<file path="src/rtl/thru_wire_arbiter.sv">
// Round-robin arbiter sharing one ThruWire echo channel between N requesters.
// Ports: clk, rst_n; req_valid/req_data/req_ready (requesters); wire_in/wire_out
// (ThruWire); out_valid/out_data/out_id/out_ready (registered beat); busy; err_mismatch.
module thru_wire_arbiter #(
    parameter int N = 4,
    parameter int W = 1,
    parameter int MAX_BURST = 2,
    localparam int IDW = (N > 1) ? $clog2(N) : 1
) (
    input  logic           clk,
    input  logic           rst_n,
    input  logic [N-1:0]   req_valid,
    input  logic [N*W-1:0] req_data,
    output logic [N-1:0]   req_ready,
    output logic [W-1:0]   wire_in,
    input  logic [W-1:0]   wire_out,
    output logic           out_valid,
    output logic [W-1:0]   out_data,
    output logic [IDW-1:0] out_id,
    input  logic           out_ready,
    output logic           busy,
    output logic           err_mismatch
);

    localparam int CW = $clog2(MAX_BURST + 1);

    typedef enum logic {
        IDLE   = 1'b0,
        LOCKED = 1'b1
    } state_t;

    state_t         state, state_n;
    logic [IDW-1:0] ptr, ptr_n;
    logic [IDW-1:0] owner, owner_n;
    logic [CW-1:0]  cnt, cnt_n;
    logic [IDW-1:0] gnt;
    logic           gnt_vld;
    logic           hold;
    logic           can_accept;
    logic           xfer;

    function automatic logic [IDW-1:0] wrap_inc(input logic [IDW-1:0] x);
        if (int'(x) >= N - 1) return '0;
        return x + IDW'(1);
    endfunction

    // Slot k positions after ptr in the rotating priority order.
    function automatic logic [IDW-1:0] rot(input logic [IDW-1:0] p, input int k);
        int j;
        j = int'(p) + k;
        if (j >= N) j = j - N;
        return IDW'(j);
    endfunction

    assign can_accept = !out_valid || out_ready;
    assign hold       = (state == LOCKED) && req_valid[owner];
    assign busy       = (state == LOCKED);
    assign xfer       = gnt_vld && can_accept;

    // Grant: the lock owner keeps the wire while it stays valid,
    // otherwise scan from ptr as if idle.
    always_comb begin
        gnt_vld = 1'b0;
        gnt     = '0;
        if (hold) begin
            gnt_vld = 1'b1;
            gnt     = owner;
        end else begin
            for (int k = 0; k < N; k++) begin
                if (!gnt_vld && req_valid[rot(ptr, k)]) begin
                    gnt_vld = 1'b1;
                    gnt     = rot(ptr, k);
                end
            end
        end
    end

    always_comb begin
        req_ready = '0;
        wire_in   = '0;
        if (gnt_vld) begin
            wire_in = req_data[int'(gnt)*W +: W];
            if (can_accept) req_ready[gnt] = 1'b1;
        end
    end

    always_comb begin
        state_n = state;
        ptr_n   = ptr;
        owner_n = owner;
        cnt_n   = cnt;
        if (hold) begin
            if (xfer) begin
                if (int'(cnt) + 1 >= MAX_BURST) begin
                    state_n = IDLE;
                    ptr_n   = wrap_inc(owner);
                end else begin
                    cnt_n = cnt + CW'(1);
                end
            end
        end else begin
            // Owner dropped valid: release, then treat this cycle as idle.
            if (state == LOCKED) begin
                state_n = IDLE;
                ptr_n   = wrap_inc(owner);
            end
            if (xfer) begin
                if (MAX_BURST == 1) begin
                    ptr_n = wrap_inc(gnt);
                end else begin
                    state_n = LOCKED;
                    owner_n = gnt;
                    cnt_n   = CW'(1);
                end
            end
        end
    end

    always_ff @(posedge clk or negedge rst_n) begin
        if (!rst_n) begin
            state <= IDLE;
            ptr   <= '0;
            owner <= '0;
            cnt   <= '0;
        end else begin
            state <= state_n;
            ptr   <= ptr_n;
            owner <= owner_n;
            cnt   <= cnt_n;
        end
    end

    always_ff @(posedge clk or negedge rst_n) begin
        if (!rst_n) begin
            out_valid    <= 1'b0;
            out_data     <= '0;
            out_id       <= '0;
            err_mismatch <= 1'b0;
        end else begin
            if (xfer) begin
                out_valid <= 1'b1;
                out_data  <= wire_out;
                out_id    <= gnt;
                if (wire_out != wire_in) err_mismatch <= 1'b1;
            end else if (out_ready) begin
                out_valid <= 1'b0;
            end
        end
    end

endmodule

</file>
<file path="config.mk">
export PLATFORM = ihp-sg13g2
export DESIGN_NAME = thru_wire_arbiter
export DESIGN_NICKNAME = d
export VERILOG_FILES = /design/src/rtl/thru_wire_arbiter.sv
export SDC_FILE = /design/constraint.sdc
export NUM_CORES = 1
export LEC_CHECK = 0
export BUFFER_PORTS_ARGS = -buffer_cell sg13g2_buf_2
export CAP_MARGIN = 20
export CORE_AREA = 18 18 81 84
export CTS_CLUSTER_DIAMETER = 30
export CTS_CLUSTER_SIZE = 8
export DETAILED_ROUTE_END_ITERATION = 8
export DIE_AREA = 0 0 99 102
export PLACE_DENSITY = 0.63
export SETUP_SLACK_MARGIN = 0.5
export SLEW_MARGIN = 20
export SYNTH_ARGS = -nofsm -noshare
export SYNTH_HDL_FRONTEND = slang
export SYNTH_SLANG_ARGS = --single-unit
</file>
<file path="constraint.sdc">
create_clock -name clk -period 1.3 [get_ports clk]
set_input_delay 0.065 -clock clk [delete_from_list [all_inputs] [get_ports clk]]
set_output_delay 0.065 -clock clk [all_outputs]
set_load 0.05 [all_outputs]
</file>
==> metrics.txt, run 1 <==
status finished, violations left; violated checks setup timing; GPL Wtd Cong 0.455; DIE AREA 10100 um^2; first-pass iteration count of the detailed router 4; #FFs+latches synth 12; WP data required 1.24 ns; dpl ws 0.0480 ns; Max Clock Skew 0.00129 ns; Metal4 routed WL 58 um; Yosys cell types 21; sw frac 32.6%; arrival time worst endpoint 1.30 ns; largest net degree at the start of global routing 9; vias in the first global route 702; global-route wire length before repair 4420 um; wire per inst 23.9 um; fin nets 129; Synth Warn # 1; Area after DPL 1450 um^2; Pwr Density 1020 nW/um^2; max-slew violations 0; sum of negative setup slack -0.259 ns; CP max FO 3; top-count cell post-synth dfrbpq_1; Detail Route Metal3 WL 1160 um; CTS Buf Count 3; cell count after synthesis 69; Total Wirelength 2780 um; CTS sink cnt 12; diode count 0; net switching power 0.000599 W; Syn Nets 81; worst setup margin -0.0648 ns; Clock transition at path regs 0.07 ns; Die Span Y 102 um; share of layout cells above drive strength 1 49.1%; final worst path period need 1.36 ns; # H-tree levels 1; crit end category primary output; hpwl dp 2010 um; max-fanout violation count 0; CTS Root Cell buf_2; core area 4010 um^2; vias per cell 5.73; internal power 0.00124 W; Starting DRT DRC Count 42; row count 17; final setup vio count 6; Die W 99 um; post-synth top area share 49.1%; dominant cells by area after synthesis dfrbpq_1, mux2_1, nand2_1, a21oi_1, mux4_1; Clock Path Buffers 2; WS Path Type reg -> out; DR vias 665; cell taking the most area after synthesis dfrbpq_1; initial antenna violation count 0; DRC 0; Gate power share 55.3%; # hold bufs at CTS 0; sequential power share 37.3%; clock power share 7.3%; Post-Syn Area 1200 um^2; Total GRT Usage 3.93%; Top FF cell, synth dfrbpq_1; fin area 1810 um^2; Peak VDD IR 6.06 mV; Worst Tran Pin Value 0.288 ns; starting density of the core 29.9%; Worst-Skew Late Latency 0.17 ns; relative slew slack 88.5%; # IOs 23; commonest cells in the netlist dfrbpq_1, nand2_1, a21oi_1, mux2_1; CTS tree done; Hold Crit Class in -> reg; Critical Path Source Type flip-flop; final hold vios 0; gr ovfl total 0; DRT Metal2 WL 1550 um; max-cap viol count 0; post-synthesis sequential area ratio 49.1%; Buffers on Ports 22; Avg Cell Area, Syn 17.4 um^2; Final Cycle Share 105%; Layout Area Growth over Synthesis 50.9%; tapcell count 0; unrepaired setup endpoints after global routing yes; Routed Antenna Nets 0; leakage power 152 nW; fmax 733 MHz
through the flow:
| step | power (W) | hold WS (ns) | std cells | utilization (%) |
|---|---|---|---|---|
| finish | 0.00184 | 0.0972 | 116 | 45.1 |
| global route | 0.00193 | 0.0986 | 116 | 45.1 |
| CTS | 0.00170 | 0.0949 | 108 | 41.8 |
| detailed placement | 0.00136 | 0.277 | 95 | 36.2 |
| global placement | 0.00135 | 0.279 | 95 | 36.2 |
| floorplan | 0.00119 | 0.162 | 69 | - |
final timing paths:
kind,startpoint,endpoint,slack [ns],depth (start not counted)
setup / recovery,owner[0],req_ready[0],-0.06,7
hold / removal,wire_out,out_data,0.1,2
setup reg to reg,owner[0],err_mismatch,-0.01,8
hold reg to reg,err_mismatch,err_mismatch,0.30,1
max in group asynchronous,rst_n,busy,0.89,2
min in group asynchronous,rst_n,out_data,0.11,1
flip-flops by register name, summed over array words and instances, names as in the netlist:
signal,flops
out_valid,1
busy,1
err_mismatch,1
ptr,2
out_id,2
cnt,2
owner,2
out_data,1
worst max-delay path, stage by stage (launching register included):
cell	delay (ns)
dfrbpq_2	0.21
mux2_1	0.14
and3_1	0.12
or2_1	0.10
mux2_2	0.20
buf_2	0.09
nor3_2	0.13
buf_8	0.12
cell families after synthesis:
family,share of synthesized area [%]
DFF,49.1
muxes,12.4
xor gates and xnor gates,2.42
and+or+nand+nor,22.7
AOI/OAI and AO/OA,11.2
buffers and inverters,2.12
what timing repair did:
item,in CTS,in global routing
gates resized for setup,21,15
pin swaps,6,10
setup buffers,9,8
endpoints found under the setup margin,16,16
power by group through the flow:
stage          logic, W  registers (W)  clock network [W]
3_3_place_gp   0.000660       0.000686                  0
3_5_place_dp   0.000666       0.000690                  0
5_1_grt         0.00108       0.000697           0.000150
6_report        0.00102       0.000686           0.000135
4_1_cts        0.000890       0.000676           0.000138
2_1_floorplan  0.000441       0.000751                  0
placed cells by master, fill, tap and decap left out, types with 4 or more instances in the layout:
master     n
buf_1     15
nor2_1     4
dfrbpq_1   6
buf_8      9
mux2_1     5
buf_2     24
nand2_1    6
dfrbpq_2   6
o21ai_1    4
layer usage:
metal | GRT usage [%] | part of all wire [%] | up-vias
Metal1 | - | - | 341
Metal2 | 10.4 | 56 | 309
Metal3 | 5.76 | 42 | 15
Metal4 | 0 | 2.1 | 0
Metal5 | 0 | 0 | -
final cells by class:
cell class / count / area, um^2
fill: 240 / 2200
sequential: 12 / 599
inverter: 2 / 12.7
multi-input combinational: 54 / 657
timing repair buffer: 44 / 504
clock buffer: 4 / 34.5
(Power assumes the default switching activity.)
==> run 2: changes to the inputs <==
- ABC_AREA: default -> 1
- PLACE_DENSITY: 0.63 -> 0.78
==> metrics.txt, run 2 <==
unrepaired setup endpoints after global routing yes; post-synth top area share 33.9% (-15 points); most common cell after layout, fill and taps aside nand2_1; max-slew violations 0 (unchanged); Buffers on Ports 22 (unchanged); largest net degree at the start of global routing 8 (-1); cells along the critical path buf_8, nand2_2, a21oi_2, buf_1, nor2_1, nand2_1, nand3_1, nand3_1, nand2_2, buf_1, buf_1, nor3_2, buf_8; gr ovfl total 0 (unchanged); Total GRT Usage 5.25% (+1.3 points); Die Span Y 102 um (unchanged); Worst Tran Pin Value 0.204 ns (-0.0835 ns); Detail Route Metal3 WL 1380 um (+18%); hpwl dp 2960 um (+48%); Final Cycle Share 122% (+17 points); final hold vios 0 (unchanged); Clock transition at path regs 0.08 ns (about the same); commonest cells in the netlist nand2_1, nor2_1, inv_1; # H-tree levels 1 (unchanged); DR vias 1095 (+65%); top-count cell post-synth nand2_1; Hold Crit Class in -> async; Routed Antenna Nets 0 (unchanged); Top FF cell, synth dfrbpq_1; post-synthesis sequential area ratio 33.9% (-15 points); Post-Syn Area 1730 um^2 (+45%); Max Used Layer Metal4; Worst-Skew Late Latency 0.17 ns (about the same); fin nets 219 (+70%); vias in the first global route 1064 (+52%); DRT Metal2 WL 2350 um (+51%); diode count 0 (unchanged); row count 17 (unchanged); Syn Nets 156 (+93%); Die W 99 um (unchanged); CP max FO 7 (+4); Layout Area Growth over Synthesis 39.5%; status finished, violations left; worst setup margin -0.290 ns (-0.225 ns); Crit path largest cell delay 0.25 ns (+0.04 ns); # IOs 23 (unchanged); global-route wire length before repair 6040 um (+37%); vias per cell 5.32 (-7.3%); Synth Warn # 1 (unchanged); max-fanout violation count 0 (unchanged); cell taking the most area after synthesis dfrbpq_1; DRC 0 (unchanged); tapcell count 0 (unchanged); cell count after synthesis 144 (+110%); most used cell, CP buf_1; violated checks setup timing; Crit path max-delay family simple AND/OR/NAND/NOR gates; crit end category primary output; GPL Wtd Cong 0.483 (+6.1%); #FFs+latches synth 12 (unchanged); wire per inst 18.8 um (-22%); Starting DRT DRC Count 91 (+120%); Max Clock Skew 0.0126 ns (+0.0113 ns); DIE AREA 10100 um^2 (unchanged); arrival time worst endpoint 1.53 ns (+0.23 ns); CP max stage cell dfrbpq_2; CTS Root Cell buf_2; fmax 629 MHz (-14%); max-cap viol count 0 (unchanged); core area 4010 um^2 (unchanged); Clock Path Buffers 2 (unchanged); Total Wirelength 3870 um (+39%); CTS tree done; initial antenna violation count 0 (unchanged); CTS sink cnt 12 (unchanged); share of layout cells above drive strength 1 40.8% (-8.4 points); starting density of the core 43.2% (+13 points); Yosys cell types 21 (unchanged); Metal4 routed WL 145 um (+150%); CTS Buf Count 3 (unchanged); final worst path period need 1.59 ns (+0.225 ns); most frequent cells in the layout nand2_1, buf_1, buf_2; final setup vio count 6 (unchanged); WS Path Type reg -> out; dpl ws -0.113 ns (-0.161 ns); Critical Path Source Type flip-flop; WP data required 1.24 ns (about the same); first-pass iteration count of the detailed router 4 (unchanged); relative slew slack 91.8% (+3.3 points); Worst Path Buf+Inv 5 (+3); Avg Cell Area, Syn 12.0 um^2 (-31%); dominant cells by area after synthesis dfrbpq_1, nand2_1, nor2_1, nand2_2, nand3_1
-- run 2: cell types whose count changed in the layout (fill, tap and decap cells not counted), sizes merged, moves of 4 or more --
cell	change
a21oi	+4
mux2	-6
buf	+15
inv	+15
nand2	+41
and2	-4
nand3	+9
nor2	+20
-- run 2: worst paths after layout --
path,from,slack [ns],cells after the start,end
min in group clk,out_ready,0.12,3,out_valid
max in group asynchronous,rst_n,0.91,2,ptr[1]
hold / removal,rst_n,0.11,1,out_id[0]
setup reg to reg,ptr[0],-0.16,15,err_mismatch
setup / recovery,ptr[0],-0.29,13,req_ready[2]
hold reg to reg,cnt[1],0.29,1,cnt[1]
-- run 2: per-stage QoR --
step / cells / setup TNS (ns) / hold slack (ns) / util, % / instance area (um^2)
after global placement: 193 / -0.0313 / 0.265 / 54.2 / 2170
after floorplan: 144 / 0 / 0.162 / - / 1800
after CTS: 203 / -1.13 / 0.114 / 58.3 / 2340
final: 206 / -1.45 / 0.108 / 60.3 / 2420
after global routing: 206 / -2.47 / 0.102 / 60.3 / 2420
after detailed placement: 193 / -0.205 / 0.274 / 54.2 / 2170
-- run 2: layer usage --
| metal | vias to the layer above | global-route usage [%] |
|---|---|---|
| Metal1 | 582 | - |
| Metal2 | 483 | 14.9 |
| Metal3 | 30 | 6.95 |
| Metal4 | 0 | 0 |
| Metal5 | - | 0 |
-- run 2: cell families after synthesis --
| family | share of synthesized area (%) |
|---|---|
| AND/OR/NAND/NOR | 47.1 |
| buffers and inverters | 8.59 |
| AO/OA/AOI/OAI | 7.85 |
| flip-flops | 33.9 |
| XOR/XNOR | 2.51 |
-- run 2: cell type report --
cell class,instances,area (um^2)
fill,207,1590
multi-input combinational,114,1090
sequential,12,595
timing repair buffer,59,584
inverter,17,109
clock buffer,4,34.5
-- run 2: repair_timing --
action                                  CTS  global route
endpoints found under the setup margin   17            17
pin swaps                                10            14
setup buffers                             6             3
gates resized for setup                  15            13
hold buffers                              0             0
-- run 2: worst reg2reg max path: cells and delay by family (launching register included) --
family / cells / stage delay (ns)
buffers and inverters: 3 / 0.29
DFF: 1 / 0.25
AOI/OAI and AO/OA: 1 / 0.10
and+or+nand+nor: 11 / 0.72
Power of run 2 is not shown: default switching activity piles up to over one toggle a cycle in this logic, so the estimate is an artifact.
==> run 3: changes to the inputs <==
- SETUP_SLACK_MARGIN: 0.5 -> default
==> metrics.txt, run 3 (synthesized netlist as in run 2, its figures left out) <==
DRT Metal2 WL 2400 um (+2.5%); CP max stage cell dfrbpq_2; WP data required 1.36 ns (+0.12 ns); core area 4010 um^2 (unchanged); most common cell after layout, fill and taps aside nand2_1; unrepaired setup endpoints after global routing yes; tapcell count 0 (unchanged); most frequent cells in the layout nand2_1, buf_1, buf_2; Detail Route Metal3 WL 1440 um (+4.6%); Max Clock Skew 0.00495 ns (-0.00761 ns); max-slew violations 0 (unchanged); final hold vios 0 (unchanged); Clock transition at path regs 0.07 ns (about the same); # H-tree levels 1 (unchanged); Worst Tran Pin Value 0.271 ns (+0.0662 ns); fin nets 221 (+0.91%); non-filler instance count after layout 207 (+0.49%); fmax 612 MHz (-2.7%); arrival time worst endpoint 1.69 ns (+0.16 ns); relative slew slack 89.2% (-2.6 points); Worst-Skew Late Latency 0.17 ns (about the same); most used cell, CP nand2_2; CTS sink cnt 12 (unchanged); share of layout cells above drive strength 1 40.6% (-0.20 points); CTS Buf Count 3 (unchanged); cells along the critical path buf_2, xor2_1, nand2_2, nand2_2, nand2_2, nand3_1, nand3_1, nand2_2, nand3_1, buf_1, buf_1, buf_1, inv_2, nor2_2, nand2_2, nand2_2, nand3_1; Starting DRT DRC Count 129 (+42%); starting density of the core 43.2% (unchanged); CTS Root Cell buf_2; Metal4 routed WL 287 um (+98%); first-pass iteration count of the detailed router 4 (unchanged); Die W 99 um (unchanged); Die Span Y 102 um (unchanged); Final Cycle Share 126% (+3.4 points); placed cells 186 (-3.6%); gr ovfl total 0 (unchanged); register area 591 um^2 (-0.61%); Total Wirelength 4130 um (+6.8%); worst setup margin -0.334 ns (-0.0436 ns); row count 17 (unchanged); Crit path largest cell delay 0.23 ns (-0.02 ns); hpwl dp 2900 um (-2.0%); Critical Path Source Type flip-flop; Routed Antenna Nets 0 (unchanged); CP max FO 4 (-3); max-cap viol count 0 (unchanged); CTS tree done; WS Path Type reg -> reg; Clock Path Buffers 2 (unchanged); final setup vio count 7 (+1); max-fanout violation count 0 (unchanged); global-route wire length before repair 6400 um (+6.0%); final worst path period need 1.63 ns (+0.0436 ns); Buffers on Ports 22 (unchanged); combined area of the multi-input logic cells 1080 um^2 (-0.99%); wire per inst 20.0 um (+6.3%); Hold Crit Class in -> async; # IOs 23 (unchanged); Crit path max-delay family simple AND/OR/NAND/NOR gates; Worst Path Buf+Inv 5 (unchanged); initial antenna violation count 0 (unchanged); DIE AREA 10100 um^2 (unchanged); Layout Area Growth over Synthesis 40.3%; vias per cell 5.71 (+7.4%); fill count 211 (+1.9%); DR vias 1182 (+7.9%); status finished, violations left; Total GRT Usage 5.64% (+0.40 points); violated checks setup timing; GPL Wtd Cong 0.484 (+0.21%); diode count 0 (unchanged); largest net degree at the start of global routing 9 (+1); crit end category flip-flop; vias in the first global route 1061 (-0.28%); DRC 0 (unchanged)
run 3: cell type report:
type	instances	share of cell area [%]
timing repair buffer	61	25.3
sequential	12	24.3
inverter	17	4.70
multi-input combinational	114	44.6
clock buffer	3	1.12
run 3: repair_timing:
action,CTS,global route
setup buffers,11,8
gates cloned,0,0
setup endpoints to repair,8,15
pin swaps,20,21
hold buffers,0,0
gates resized for setup,24,23
run 3: path summary, 6_finish.rpt:
kind | start | end | slack [ns] | depth (start not counted)
min in group clk | wire_out | err_mismatch | 0.12 | 4
worst max-delay path | ptr[0] | err_mismatch | -0.33 | 17
worst min register to register | cnt[1] | cnt[1] | 0.29 | 1
max in group asynchronous | rst_n | busy | 0.92 | 2
worst max register to register | ptr[0] | err_mismatch | -0.33 | 17
worst min-delay path | rst_n | out_id[0] | 0.1 | 1
run 3: stage by stage:
step | TNS (ns) | util, % | hold WS (ns) | cell area [um^2] | setup slack [ns]
2_1_floorplan | -0.249 | - | 0.162 | 1740 | -0.122
3_3_place_gp | -0.226 | 51.5 | 0.265 | 2070 | -0.0688
3_5_place_dp | -0.392 | 51.5 | 0.268 | 2070 | -0.109
4_1_cts | -1.04 | 57.6 | 0.100 | 2310 | -0.199
5_1_grt | -2.74 | 60.6 | 0.0930 | 2430 | -0.449
6_report | -1.74 | 60.6 | 0.0993 | 2430 | -0.334
run 3: per-layer routing:
metal / vias up / GRT usage (%) / part of all wire, %
Metal1: 587 / - / -
Metal2: 525 / 15.7 / 58
Metal3: 70 / 7.36 / 35
Metal4: 0 / 0.423 / 6.9
Metal5: - / 0 / 0
Power of run 3 is left out for the same reason.
